File: src/rtl/traffic_pkg.sv
// Shared lamp encodings and junction state type.
// Latency: n/a (definitions only).
// Backpressure: n/a.
package traffic_pkg;

    localparam logic [2:0] RED    = 3'b100;
    localparam logic [2:0] GREEN  = 3'b010;
    localparam logic [2:0] YELLOW = 3'b001;

    // Encoding 3'd7 is unused and treated as illegal by the controller.
    typedef enum logic [2:0] {
        MAIN_GREEN  = 3'd0,
        MAIN_YELLOW = 3'd1,
        ALL_RED1    = 3'd2,
        PED_WALK    = 3'd3,
        SIDE_GREEN  = 3'd4,
        SIDE_YELLOW = 3'd5,
        ALL_RED2    = 3'd6
    } state_t;

endpackage

File: src/rtl/phase_timer.sv
// Loadable down counter that flags when the current phase may end.
// Latency: load takes effect at the next edge; done is combinational from the count.
// Backpressure: none; holds at zero until reloaded.
module phase_timer #(
    parameter int              CNT_W   = 4,
    parameter logic [CNT_W-1:0] RST_VAL = '0
) (
    input  logic             clk,
    input  logic             rst,
    input  logic             load,
    input  logic [CNT_W-1:0] load_val,
    output logic             done
);

    logic [CNT_W-1:0] count;

    // Count down to zero and park there; a load always takes priority.
    always_ff @(posedge clk) begin
        if (rst) begin
            count <= RST_VAL;
        end else if (load) begin
            count <= load_val;
        end else if (count != '0) begin
            count <= count - CNT_W'(1);
        end
    end

    assign done = (count == '0);

endmodule

File: src/rtl/traffic_junction_ctrl.sv
// Junction sequencer: main road, side road and pedestrian crossing lamps.
// Latency: Moore outputs, lamps follow the state register with no extra delay.
// Backpressure: none; requests are sampled every cycle, pedestrian requests are latched.
module traffic_junction_ctrl
    import traffic_pkg::*;
#(
    parameter int GREEN_MAIN_T = 8,
    parameter int GREEN_SIDE_T = 5,
    parameter int YELLOW_T     = 2,
    parameter int ALLRED_T     = 1,
    parameter int WALK_T       = 4,
    parameter int CNT_W        = 4
) (
    input  logic       clk,
    input  logic       rst,
    input  logic       side_req,
    input  logic       ped_req,
    output logic [2:0] main_light,
    output logic [2:0] side_light,
    output logic       walk,
    output logic       ped_pending
);

    // Timer reload values: a phase of length T counts T-1 down to 0.
    localparam logic [CNT_W-1:0] LD_GREEN_MAIN = CNT_W'(GREEN_MAIN_T - 1);
    localparam logic [CNT_W-1:0] LD_GREEN_SIDE = CNT_W'(GREEN_SIDE_T - 1);
    localparam logic [CNT_W-1:0] LD_YELLOW     = CNT_W'(YELLOW_T - 1);
    localparam logic [CNT_W-1:0] LD_ALLRED     = CNT_W'(ALLRED_T - 1);
    localparam logic [CNT_W-1:0] LD_WALK       = CNT_W'(WALK_T - 1);

    state_t           state;
    state_t           next_state;
    logic             tmr_done;
    logic             tmr_load;
    logic [CNT_W-1:0] tmr_val;
    logic             ped_pend_q;

    phase_timer #(
        .CNT_W   (CNT_W),
        .RST_VAL (LD_GREEN_MAIN)
    ) u_timer (
        .clk      (clk),
        .rst      (rst),
        .load     (tmr_load),
        .load_val (tmr_val),
        .done     (tmr_done)
    );

    // State register; reset drops straight into main green with no yellow.
    always_ff @(posedge clk) begin
        if (rst) begin
            state <= MAIN_GREEN;
        end else begin
            state <= next_state;
        end
    end

    // Pedestrian latch: the clear on entering the walk phase beats a same-cycle press.
    always_ff @(posedge clk) begin
        if (rst) begin
            ped_pend_q <= 1'b0;
        end else if (next_state == PED_WALK && state != PED_WALK) begin
            ped_pend_q <= 1'b0;
        end else if (ped_req && state != PED_WALK) begin
            ped_pend_q <= 1'b1;
        end
    end

    // Next-state and timer reload; phases only end once the timer reaches zero.
    always_comb begin
        next_state = state;
        case (state)
            MAIN_GREEN:  if (tmr_done && (side_req || ped_pend_q)) next_state = MAIN_YELLOW;
            MAIN_YELLOW: if (tmr_done) next_state = ALL_RED1;
            ALL_RED1:    if (tmr_done) next_state = ped_pend_q ? PED_WALK : SIDE_GREEN;
            PED_WALK:    if (tmr_done) next_state = side_req ? SIDE_GREEN : ALL_RED2;
            SIDE_GREEN:  if (tmr_done) next_state = SIDE_YELLOW;
            SIDE_YELLOW: if (tmr_done) next_state = ALL_RED2;
            ALL_RED2:    if (tmr_done) next_state = MAIN_GREEN;
            default:     next_state = MAIN_GREEN;
        endcase

        // Any state change (including recovery from an illegal code) reloads the timer.
        tmr_load = (next_state != state);
        case (next_state)
            MAIN_GREEN:  tmr_val = LD_GREEN_MAIN;
            MAIN_YELLOW: tmr_val = LD_YELLOW;
            SIDE_YELLOW: tmr_val = LD_YELLOW;
            PED_WALK:    tmr_val = LD_WALK;
            SIDE_GREEN:  tmr_val = LD_GREEN_SIDE;
            default:     tmr_val = LD_ALLRED;
        endcase
    end

    // Lamp decode from the state register; unknown codes show all red.
    always_comb begin
        main_light = RED;
        side_light = RED;
        walk       = 1'b0;
        case (state)
            MAIN_GREEN:  main_light = GREEN;
            MAIN_YELLOW: main_light = YELLOW;
            SIDE_GREEN:  side_light = GREEN;
            SIDE_YELLOW: side_light = YELLOW;
            PED_WALK:    walk       = 1'b1;
            default:     walk       = 1'b0;
        endcase
    end

    assign ped_pending = ped_pend_q;

endmodule
File: config.mk
export PLATFORM = asap7
export DESIGN_NAME = traffic_junction_ctrl
export DESIGN_NICKNAME = d
export VERILOG_FILES = /design/src/rtl/traffic_pkg.sv /design/src/rtl/phase_timer.sv /design/src/rtl/traffic_junction_ctrl.sv
export SDC_FILE = /design/constraint.sdc
export NUM_CORES = 1
export LEC_CHECK = 0
export ABC_AREA = 1
export BUFFER_PORTS_ARGS = -buffer_cell BUFx2_ASAP7_75t_R
export CORE_MARGIN = 3
export CORE_UTILIZATION = 50
export CORNER = BC
export DETAILED_ROUTE_END_ITERATION = 6
export GPL_TIMING_DRIVEN = 0
export PLACE_DENSITY = 0.72
export SETUP_SLACK_MARGIN = 15.0
export SYNTH_ARGS = -nofsm -noshare
export SYNTH_HDL_FRONTEND = slang
export SYNTH_SLANG_ARGS = --single-unit
File: constraint.sdc
# times in ps, capacitances in fF
create_clock -name clk -period 300 [get_ports clk]
set_clock_uncertainty 15 [all_clocks]
set_input_delay 30 -clock clk [delete_from_list [all_inputs] [get_ports clk]]
set_output_delay 30 -clock clk [all_outputs]
set_load 2 [all_outputs]
* Word-level counts from Yosys, hierarchy flattened
Index checks and enable logic that the tools add are counted.
Word-level totals: RAM bits 0, memories kept 0, ROM bits 0, bits in latches 0, input bits 4, register bits after elaboration 8, output and inout port bits 8, logic and storage cells 43
Operators by class: bitwise gates (word level) 0, equal/unequal tests 12, multiplexer cells 16, shift-type cells 0, div/mod/pow operators 0, multipliers 0, $add $sub $neg 1, order comparisons 0, reduce and logical (&&, ||, !) cells 11
Operator list (number):
- 2-to-1 mux 3 bit | 8
- one-hot mux 3 bit (7 select lines) | 1
- equality test 3 bit, second input constant | 5
- one-hot mux 3 bit (2 select lines) | 2
- one-hot mux 3 bit (4 select lines) | 1
- equality test 3 x 2 -> 1 bit, second input constant | 3
- 2-to-1 mux 4 bit | 2
- equality test 3 x 1 -> 1 bit, second input constant | 2
- logical NOT 3 bit | 2
- logical NOT 4 bit | 1
- nonzero test 4 bit | 1
- OR reduction 2 bit | 2
- subtractor 4 x 1 -> 4 bit, second input constant | 1
- logical AND 1 bit | 3
- != test 3 x 2 -> 1 bit, second input constant | 1
- != test 3 bit | 1
- 2-to-1 mux 2 bit | 1
- nonzero test 2 bit | 1
- logical OR 1 bit | 1
- 2-to-1 mux 1 bit | 1

* Longest topological paths before layout
Gate-level depths: netlist of the first run.
word-level depth 8, gate-level depth with buffers 11

* Hierarchy
Synthesis of the first run repeated with hierarchy kept, for this count alone.
Second synthesis, totals: cell total of the unflattened synthesis 89, area total of the unflattened synthesis 10.745 um2
Modules (own cells, without submodules):
- traffic_junction_ctrl | times used 1, cells an instance 65, area an instance 7.348 um2
- phase_timer | times used 1, cells an instance 24, area an instance 3.397 um2

* Worst setup path before layout of the first run
Ideal clock, no wire load.
kind reg-to-reg, from reg u_timer.count[0], to reg u_timer.count[3], setup slack 97.5 ps, library setup time 15.2 ps, data required time 269.8 ps, data arrival time 172.2 ps, cell stages (with the launch flop) 9, buffers on the path 0, cell sequence DFFHQNx1 -> NAND2x2 -> NOR2x2 -> AOI21x1 -> INVx2 -> AOI21x1 -> NOR2x2 -> NOR2x2 -> AND3x2
Between the ends: word-level cells in the longest chain between the ends 6
RTL lines:
- from (decl) | line phase_timer.sv:15 | logic [CNT_W-1:0] count;
- from (signal assigned) | line phase_timer.sv:22 | count <= load_val;
- from (signal assigned) | line phase_timer.sv:24 | count <= count - CNT_W'(1);
- logical NOT 4 bit | line phase_timer.sv:28 | assign done = (count == '0);
- logical AND 1 bit | line traffic_junction_ctrl.sv:73 | MAIN_GREEN: if (tmr_done && (side_req || ped_pend_q)) next_state = MAIN_YELLOW;
- 2-to-1 mux 3 bit | line traffic_junction_ctrl.sv:73
- one-hot mux 3 bit (7 select lines) | line traffic_junction_ctrl.sv:72 | case (state)
- != test 3 bit | line traffic_junction_ctrl.sv:84 | tmr_load = (next_state != state);
- 2-to-1 mux 4 bit / nonzero test 2 bit (equally long branches)
Several ways; a longest one is shown, not always the timed one. The select of a mux whose other input is x is not followed. A chain may end at the register's enable or synchronous reset.

* Worst setup path after layout of the first run
from reg u_timer.count[0], to reg u_timer.count[1]
Between the ends: word-level cells in the longest chain between the ends 8
RTL lines:
- logical NOT 4 bit | line phase_timer.sv:28
- logical AND 1 bit | line traffic_junction_ctrl.sv:73
- 2-to-1 mux 3 bit | line traffic_junction_ctrl.sv:73
- one-hot mux 3 bit (7 select lines) | line traffic_junction_ctrl.sv:72
- equality test 3 bit / equality test 3 x 1 -> 1 bit (equally long branches) | line traffic_junction_ctrl.sv:85 | case (next_state)
- OR reduction 2 bit (no line)
- one-hot mux 3 bit (4 select lines) | line traffic_junction_ctrl.sv:85
- 2-to-1 mux 4 bit | line phase_timer.sv:21 | end else if (load) begin
Several ways; a longest one is shown, not always the timed one. The select of a mux whose other input is x is not followed.

==> results of run 1 <==
-- power breakdown --
group          leakage, nW  internal [mW]  switching [mW]
logic                 9.13         0.0169          0.0194
clock network        0.130         0.0134          0.0141
registers             1.22         0.0453         0.00409
-- sequential cells by signal, summed over array words and instances (netlist names) --
register / flops
state: 3
u_timer.count: 4
ped_pending: 1
-- metrics by stage --
stage	hold WS [ps]	worst slack (ps)	util	cells	total power, mW
after floorplan	11.4	97.5	-	94	0.0825
after global placement	25.2	84.9	0.620	139	0.0864
after detailed placement	25.3	83.7	0.620	139	0.0868
after CTS	6.05	87.5	0.633	143	0.114
after global routing	5.46	79.4	0.633	143	0.117
final	6.07	87.5	0.633	143	0.113
-- worst max-delay path: cells and delay by family, from the launching register on --
kind                   cells  cell delay, ps
AND/OR/NAND/NOR            6              97
flip-flops                 1              47
AO/OA/AOI/OAI              2              24
buffers and inverters      1              17
-- cell usage after synthesis (3+ instances only) --
| library cell | number |
|---|---|
| NAND2x2 | 5 |
| NOR2x2 | 5 |
| OAI21x1 | 11 |
| AOI21x1 | 5 |
| DFFHQNx1 | 8 |
| NAND2x1 | 8 |
| INVx1 | 10 |
| NAND3x1 | 3 |
| AND2x2 | 4 |
| NOR2x1 | 10 |
-- layer usage --
| metal | wire [um] | part of all wire | track usage |
|---|---|---|---|
| M2 | 85 | 0.42 | 0.0502 |
| M3 | 97 | 0.48 | 0.0381 |
| M4 | 8 | 0.040 | 0.00893 |
| M5 | 10 | 0.050 | 0.00967 |
| M6 | 0 | 0 | 0 |
| M7 | 0 | 0 | 0 |
-- final cells by class --
cell class | count | area, sq um
Fill cell | 127 | 8.19
Multi-Input combinational cell | 67 | 8.02
Sequential cell | 8 | 2.33
Tap cell | 34 | 0.991
Inverter | 15 | 0.919
Timing Repair Buffer | 12 | 0.875
Buffer | 4 | 0.758
Clock buffer | 3 | 0.219
-- cells by family (layout without fill, tap and decap cells) --
logic type | after synthesis | after routing | share of synthesized area
simple gates | 40 | 40 | 0.388
compound gates | 24 | 24 | 0.238
buf+inv | 19 | 34 | 0.139
flops | 8 | 8 | 0.194
xor+xnor | 3 | 3 | 0.0412
-- final timing paths --
path         cells past startpoint                           from                             to
max                              9  u_timer.count[0]$_SDFFE_PP1P_  u_timer.count[1]$_SDFFE_PP1P_
min                              3                            rst            state[0]$_SDFF_PP0_
max reg2reg                      9  u_timer.count[0]$_SDFFE_PP1P_  u_timer.count[1]$_SDFFE_PP1P_
min reg2reg                      2  u_timer.count[3]$_SDFFE_PP0P_  u_timer.count[3]$_SDFFE_PP0P_
==> results.yml, run 1 <==
die:
  die_w_um: 10.9
  coreArea_sq_um: 22.3
  row_count: 17
  io-pin-count: 12
  start_util: 0.539
  die_y_um: 10.9
  dieArea_sq_um: 119
power:
  irDropWorstVdd_mv: 2.92
  p_leak_nw: 10.5
  powerDensity_mw_per_mm2: 8020
cts:
  post-cts-setup-buffers: 0
  cts_tree: "done"
  postCtsResizedCells: 0
  ctsLongestPathBuffers: 2
  cts.sinks: 8
  htree_levels: 1
  clk_pin_slew_ps: 12
  cts_buffers: 3
  cts_hold_buf: 1
  worstSkewPairLatency_ps: 28
  cts-root-buf: "BUFx2"
logic_synthesis:
  ys.flop_type: "DFFHQNx1"
  synthTopCellsByArea: "DFFHQNx1, OAI21x1, NOR2x1"
  synth_top_area_frac: 0.194
  syn-num-nets: 98
  synth_area_sq_um: 12.0
  synth-seq-cells: 8
  seq_area_frac_synth: 0.194
  synthCells: 94
  async_reset_ff_frac: 0
  ys.warnings.count: 1
  synth_top_cell_by_area: "DFFHQNx1"
  synth_cell_type_count: 28
  avgSynthCellArea_sq_um: 0.128
final_layout:
  final_cell_mix: "BUFx2, OAI21x1, INVx1, NOR2x1"
  nets: 115
  final_common_cell: "BUFx2"
  drive_above_1_share: 0.431
  diodes: 0
  syn2layout_area_growth_pct: 17.3
  final_cell_area_sq_um: 14.1
worst_setup_path:
  setup.worst_path.start_class: "flop"
  critPathSlowestCell: "DFFHQNx1"
  cp_data_required_time_ps: 305
  cp_max_fo: 7
  arrival_ps: 217
  crit_path_max_incr_delay_ps: 47
  cp-end-kind: "flop"
  worstSetupPathType: "flop to flop"
  cp_cell_sequence: "NAND2x2 > NOR2x2 > INVx3 > NOR3x1 > OAI21x1 > NAND2x2 > NOR2x2 > NOR2x1 > OAI21x1"
  reg2reg_slack_ps: 87
run:
  maxCapViolations: 0
global_routing:
  grt_pass1_wl_um: 341
  track_usage: 0.0219
  grt_overflow: 0
  grt_pass1_vias: 734
  grt_max_degree: 11
sta:
  final_max_slew_viol_count: 0
  setup_viol_count_final: 0
  finalHoldViolCount: 0
  worst_slew_pin_slew_ps: 45.7
  period_share: 0.708
  fmax_mhz: 4710
  setup-tns-final_ps: 0
  relSlewSlack: 0.857
  rsz0062_at_grt: "no"
  min_period_ps: 213
place:
  routabilityCongestion: 0.465
  place_area_sq_um: 13.8
  dpl.hpwl_um: 175
  io_buffers: 11
run_status:
  status: "finished clean"
route:
  vias: 749
  routedWlPerCell_um: 1.41
  drtIter0Drc: 6
  drt_wl_total_um: 202
  drcViolationCount: 0
  viasPerCell: 5.24
  antenna_left: 0
  drt_pass1_iterations: 2
min_path:
  hold_path.class: "input port to flop"
(Power assumes the default switching activity.)
==> inputs of run 2 (changes only) <==
--- a/config.mk
+++ b/config.mk
@@ -12,7 +12,7 @@
 export CORNER = BC
 export DETAILED_ROUTE_END_ITERATION = 6
 export GPL_TIMING_DRIVEN = 0
-export PLACE_DENSITY = 0.72
+export PLACE_DENSITY = 0.75
 export SETUP_SLACK_MARGIN = 15.0
 export SYNTH_ARGS = -nofsm -noshare
 export SYNTH_HDL_FRONTEND = slang
==> constraint.sdc (replaced) <==
# times in ps, capacitances in fF
create_clock -name clk -period 195 [get_ports clk]
set_clock_uncertainty 15 [all_clocks]
set_input_delay 19.5 -clock clk [delete_from_list [all_inputs] [get_ports clk]]
set_output_delay 19.5 -clock clk [all_outputs]
set_load 2 [all_outputs]
==> run 2 against run 1 <==
  * Count of clock-buffer cells in the layout did not move
  * Fmax rose by 7.1%
  * Combinational power rose by 87%
  * Register-to-register slack got worse by 91 ps
  * The run now ends with setup timing unresolved
  * Flip-flop and latch count did not move
  * Clock power rose by 54%
  * Sequential share of layout area fell by 1.6 points
  * Via count rose by 8.4%
  * Final area rose by 12%
  * Total power rose by 64%
  * Setup slack got worse by 91 ps
  * Die area did not move
==> results.yml, run 2 (same netlist as run 1, synthesis figures left out) <==
worst_setup_path:
  critPathTopFamily: "simple AND/OR/NAND/NOR gates"
  arrival_ps: 205
  cp_max_fo: 7
  critPathSlowestCell: "DFFHQNx1"
  setup.worst_path.start_class: "flop"
  critPathMostFrequentCell: "NOR2x2"
  crit_path_max_incr_delay_ps: 37
  cp_cell_sequence: "BUFx12 > NOR2x2 > INVx1 > AOI21x1 > INVx2 > AOI21x1 > NOR2x2 > NOR2x2 > AND3x2"
  worst-path-buf-inv: 3
  cp-end-kind: "flop"
  worstSetupPathType: "flop to flop"
  cp_data_required_time_ps: 201
route:
  viasPerCell: 5.14
  drtIter0Drc: 3
  drt_wl_total_um: 221
  routedWlPerCell_um: 1.40
  vias: 812
  wl_m4_um: 7
  drt_pass1_iterations: 2
  antenna_left: 0
  drcViolationCount: 0
  dr_wl_m3_um: 108
  m2_length_um: 95
sta:
  rsz0062_at_grt: "yes"
  hold_ws_ps: 6.97
  fmax_mhz: 5040
  final_max_slew_viol_count: 0
  setup_slack_ps: -3.51
  min_period_ps: 199
  finalHoldViolCount: 0
  period_share: 1.02
  setup_viol_count_final: 3
  worst_slew_pin_slew_ps: 48.1
  relSlewSlack: 0.850
final_layout:
  nets: 130
  diodes: 0
  final_common_cell: "BUFx3"
  regMostFlops: "u_timer.count"
  largest_reg_flops: 4
  finish.utilization: 0.707
  drive_above_1_share: 0.540
  syn2layout_area_growth_pct: 31.2
  final_cell_mix: "BUFx3, BUFx2, OAI21x1, INVx1, NOR2x1"
power:
  irDropWorstVdd_mv: 3.77
  powerDensity_mw_per_mm2: 11700
  p_leak_nw: 13.1
place:
  dpl.hpwl_um: 172
  routabilityCongestion: 0.461
  io_buffers: 11
run_status:
  status: "complete, but fails checks"
  violations: "setup timing"
cts:
  ctsLongestPathBuffers: 2
  worstSkewPairLatency_ps: 28
  cts.sinks: 8
  cts_buffers: 3
  cts_tree: "done"
  cts-root-buf: "BUFx2"
  clk_pin_slew_ps: 11
  htree_levels: 1
die:
  io-pin-count: 12
  start_util: 0.539
  dieArea_sq_um: 119
  die_w_um: 10.9
  row_count: 17
  coreArea_sq_um: 22.3
  die_y_um: 10.9
min_path:
  hold_path.class: "input port to flop"
global_routing:
  grt_max_degree: 11
  track_usage: 0.0236
  grt_overflow: 0
  grt_pass1_wl_um: 364
  grt_pass1_vias: 806
run:
  maxCapViolations: 0
run 2: cell count changes in the layout (fill, tap and decap cells not counted), sizes merged:
cell  delta
BUF     +15
run 2: final timing paths:
check	from	endpoint	slack [ps]	cells past startpoint
setup reg to reg	state[0]$_SDFF_PP0_	u_timer.count[3]$_SDFFE_PP0P_	-4	9
hold / removal	rst	state[0]$_SDFF_PP0_	7	4
hold reg to reg	u_timer.count[3]$_SDFFE_PP0P_	u_timer.count[3]$_SDFFE_PP0P_	47	3
setup / recovery	state[0]$_SDFF_PP0_	u_timer.count[3]$_SDFFE_PP0P_	-4	9
run 2: cell type report:
type	count	area (sq um)
Timing Repair Buffer	27	2.39
Tap cell	34	0.991
Multi-Input combinational cell	67	8.19
Clock buffer	3	0.219
Fill cell	122	6.53
Inverter	15	0.933
Sequential cell	8	2.35
Buffer	4	0.700
run 2: stage by stage:
step           worst slack (ps)  cell area [sq um]  setup TNS [ps]  total power, mW  cells
3_3_place_gp              -15.8               13.8           -44.0            0.133    139
3_5_place_dp              -16.6               13.8           -45.9            0.133    139
4_1_cts                   -2.87               15.4           -7.72            0.183    155
5_1_grt                   -10.2               15.8           -30.6            0.191    158
6_report                  -3.51               15.8           -9.68            0.185    158
2_1_floorplan             -5.42               12.0           -8.60            0.127     94
run 2: where the power goes:
| group | switching, mW | total (mW) | internal [mW] |
|---|---|---|---|
| logic | 0.0334 | 0.0678 | 0.0344 |
| registers | 0.00492 | 0.0751 | 0.0701 |
| clock network | 0.0218 | 0.0424 | 0.0206 |
| total | 0.0601 | 0.185 | 0.125 |
run 2: worst register-to-register path, delay by kind of cell, from the launching register on:
family	cells	stage delay, ps
simple gates	4	67
flops	1	37
buf+inv	3	41
compound gates	2	32
run 2: what timing repair did:
item	4_1_cts	5_1_grt
resized for setup	6	6
pin swaps	11	1
setup buffers	11	3
endpoints found under the setup margin	4	9
endpoints found under the hold margin	1	0
hold buffers	2	0
gates cloned	0	0
run 2: layer usage:
metal	track usage	part of all wire	vias to the layer above
M7	0	0	-
M6	0	0	0
M1	-	-	356
M2	0.0519	0.43	425
M3	0.0433	0.49	23
M5	0.0107	0.036	0
M4	0.00893	0.032	8
==> inputs of run 3 (changes only) <==
--- a/config.mk
+++ b/config.mk
@@ -8,11 +8,12 @@
 export ABC_AREA = 1
 export BUFFER_PORTS_ARGS = -buffer_cell BUFx2_ASAP7_75t_R
 export CORE_MARGIN = 3
-export CORE_UTILIZATION = 50
+export CORE_UTILIZATION = 52
 export CORNER = BC
+export CTS_BUF_LIST = BUFx8_ASAP7_75t_R
 export DETAILED_ROUTE_END_ITERATION = 6
 export GPL_TIMING_DRIVEN = 0
-export PLACE_DENSITY = 0.75
+export PLACE_DENSITY = 0.77
 export SETUP_SLACK_MARGIN = 15.0
 export SYNTH_ARGS = -nofsm -noshare
 export SYNTH_HDL_FRONTEND = slang
==> run 3 against run 2 <==
  * The flow still finishes with violations (setup timing)
  * Critical endpoint is now u_timer.count[0]$_SDFFE_PP1P_
  * Utilization increased by 7.7 points
  * Sequential power increased by 0.9%
  * Wire length increased by 3.2%
  * Largest power group is now the clock network
  * Global-route usage increased by 0.11 points
==> results.yml, run 3 (same netlist as run 1, synthesis figures left out) <==
global_routing:
  track_usage: 0.0248
  grt_pass1_vias: 822
  grt_pass1_wl_um: 371
  grt_overflow: 0
  grt_max_degree: 11
worst_setup_path:
  critPathLaunch: "state[0]$_SDFF_PP0_"
  critPathSlowestCell: "DFFHQNx1"
  worst-path-buf-inv: 2
  crit_cells: 9
  cp_cell_sequence: "BUFx12 > NOR2x2 > NAND2x2 > OA21x2 > OAI21x1 > BUFx3 > OAI21x1 > OAI21x1 > NAND3x1"
  arrival_ps: 204
  r2r_cells: 9
  reg2reg_slack_ps: -4
  worstReg2RegEnd: "u_timer.count[0]$_SDFFE_PP1P_"
  setup.worst_path.start_class: "flop"
  cp_max_fo: 7
  r2r-start: "state[0]$_SDFF_PP0_"
  crit_path_max_incr_delay_ps: 38
  cp-end-kind: "flop"
  critPathTopFamily: "compound AO/OA/AOI/OAI gates"
  critPathMostFrequentCell: "OAI21x1"
  cp_data_required_time_ps: 200
  worstSetupPathType: "flop to flop"
  crit_end: "u_timer.count[0]$_SDFFE_PP1P_"
sta:
  hold_ws_ps: 4.17
  worst_slew_pin_slew_ps: 46.6
  finalHoldViolCount: 0
  final_max_slew_viol_count: 0
  rsz0062_at_grt: "yes"
  setup_slack_ps: -4.03
  setup_viol_count_final: 3
  fmax_mhz: 5020
  min_period_ps: 199
  period_share: 1.02
  relSlewSlack: 0.854
  setup-tns-final_ps: -9.69
final_layout:
  syn2layout_area_growth_pct: 33.8
  regMostFlops: "u_timer.count"
  finish.utilization: 0.784
  final_common_cell: "BUFx3"
  final_cell_area_sq_um: 16.1
  final_cell_mix: "BUFx3, BUFx2, OAI21x1, INVx1, NOR2x1"
  largest_reg_flops: 4
  diodes: 0
  drive_above_1_share: 0.543
  nets: 133
  stdcell_count: 159
cts:
  cts.sinks: 8
  worstSkewPairLatency_ps: 32
  cts_tree: "done"
  cts_buffers: 3
  htree_levels: 1
  ctsLongestPathBuffers: 2
  cts-root-buf: "BUFx8"
  clk_pin_slew_ps: 8
power:
  powerDensity_mw_per_mm2: 14800
  p_leak_nw: 13.1
  irDropWorstVdd_mv: 7.21
die:
  io-pin-count: 12
  coreArea_sq_um: 20.5
  row_count: 16
  start_util: 0.586
  die_y_um: 10.8
  die_w_um: 10.8
  dieArea_sq_um: 117
route:
  top_layer: "M5"
  m2_length_um: 103
  wl_m4_um: 10
  drcViolationCount: 0
  drt_wl_total_um: 228
  vias: 840
  drt_pass1_iterations: 2
  drtIter0Drc: 9
  routedWlPerCell_um: 1.43
  antenna_left: 0
  dr_wl_m3_um: 104
  viasPerCell: 5.28
place:
  place_area_sq_um: 13.8
  dp_cells: 137
  dpl.hpwl_um: 173
  io_buffers: 11
  routabilityCongestion: 0.475
run:
  maxCapViolations: 0
run_status:
  status: "complete, but fails checks"
  violations: "setup timing"
min_path:
  hp-start: "rst"
  hold_path.class: "input port to flop"
==> run 3: worst register-to-register path: stages (launching register included) <==
cell	delay [ps]
DFFHQNx1	38
BUFx12	24
NOR2x2	13
NAND2x2	12
OA21x2	19
OAI21x1	19
BUFx3	20
OAI21x1	6
OAI21x1	11
NAND3x1	10
==> run 3: metal layers <==
layer,vias to the layer above,global-route usage
M1,362,-
M2,442,0.0574
M3,28,0.0449
M4,8,0.00739
M5,0,0.0103
M6,0,0
M7,-,0
==> run 3: report_power, final <==
part / leakage [nW] / internal [mW] / total, mW / switching, mW
combinational: 11.4 / 0.0346 / 0.0684 / 0.0338
clock: 0.457 / 0.0693 / 0.0941 / 0.0247
sequential: 1.25 / 0.0707 / 0.0758 / 0.00512
==> run 3: worst min-delay path by stage <==
stage / to / cells after the start
2_1_floorplan: state[0]$_SDFF_PP0_ / 1
3_3_place_gp: state[0]$_SDFF_PP0_ / 2
3_5_place_dp: state[0]$_SDFF_PP0_ / 2
4_1_cts: state[0]$_SDFF_PP0_ / 4
5_1_grt: state[0]$_SDFF_PP0_ / 4
6_report: state[0]$_SDFF_PP0_ / 4
==> run 3: cell type report <==
cell class	count	area (sq um)
fillers	97	4.43
repair buffers	30	2.52
multi-input cells	67	8.14
inverters	15	0.933
plain buffers	4	0.700
flip-flops and latches	8	2.35
well taps	32	0.933
clock buffers	3	0.525
==> run 3: stage by stage <==
step                power [mW]  setup slack [ps]
detailed placement       0.133             -18.5
global placement         0.133             -17.6
finish                   0.238             -4.03
CTS                      0.236             -5.11
global route             0.243             -10.3
floorplan                0.127             -5.42
==> run 3: what timing repair did <==
action | CTS | global route
resized for setup | 4 | 3
hold endpoints to repair | 1 | 0
endpoints found under the setup margin | 4 | 7
setup buffers | 14 | 3
hold buffers | 2 | 0
pin swaps | 14 | 9
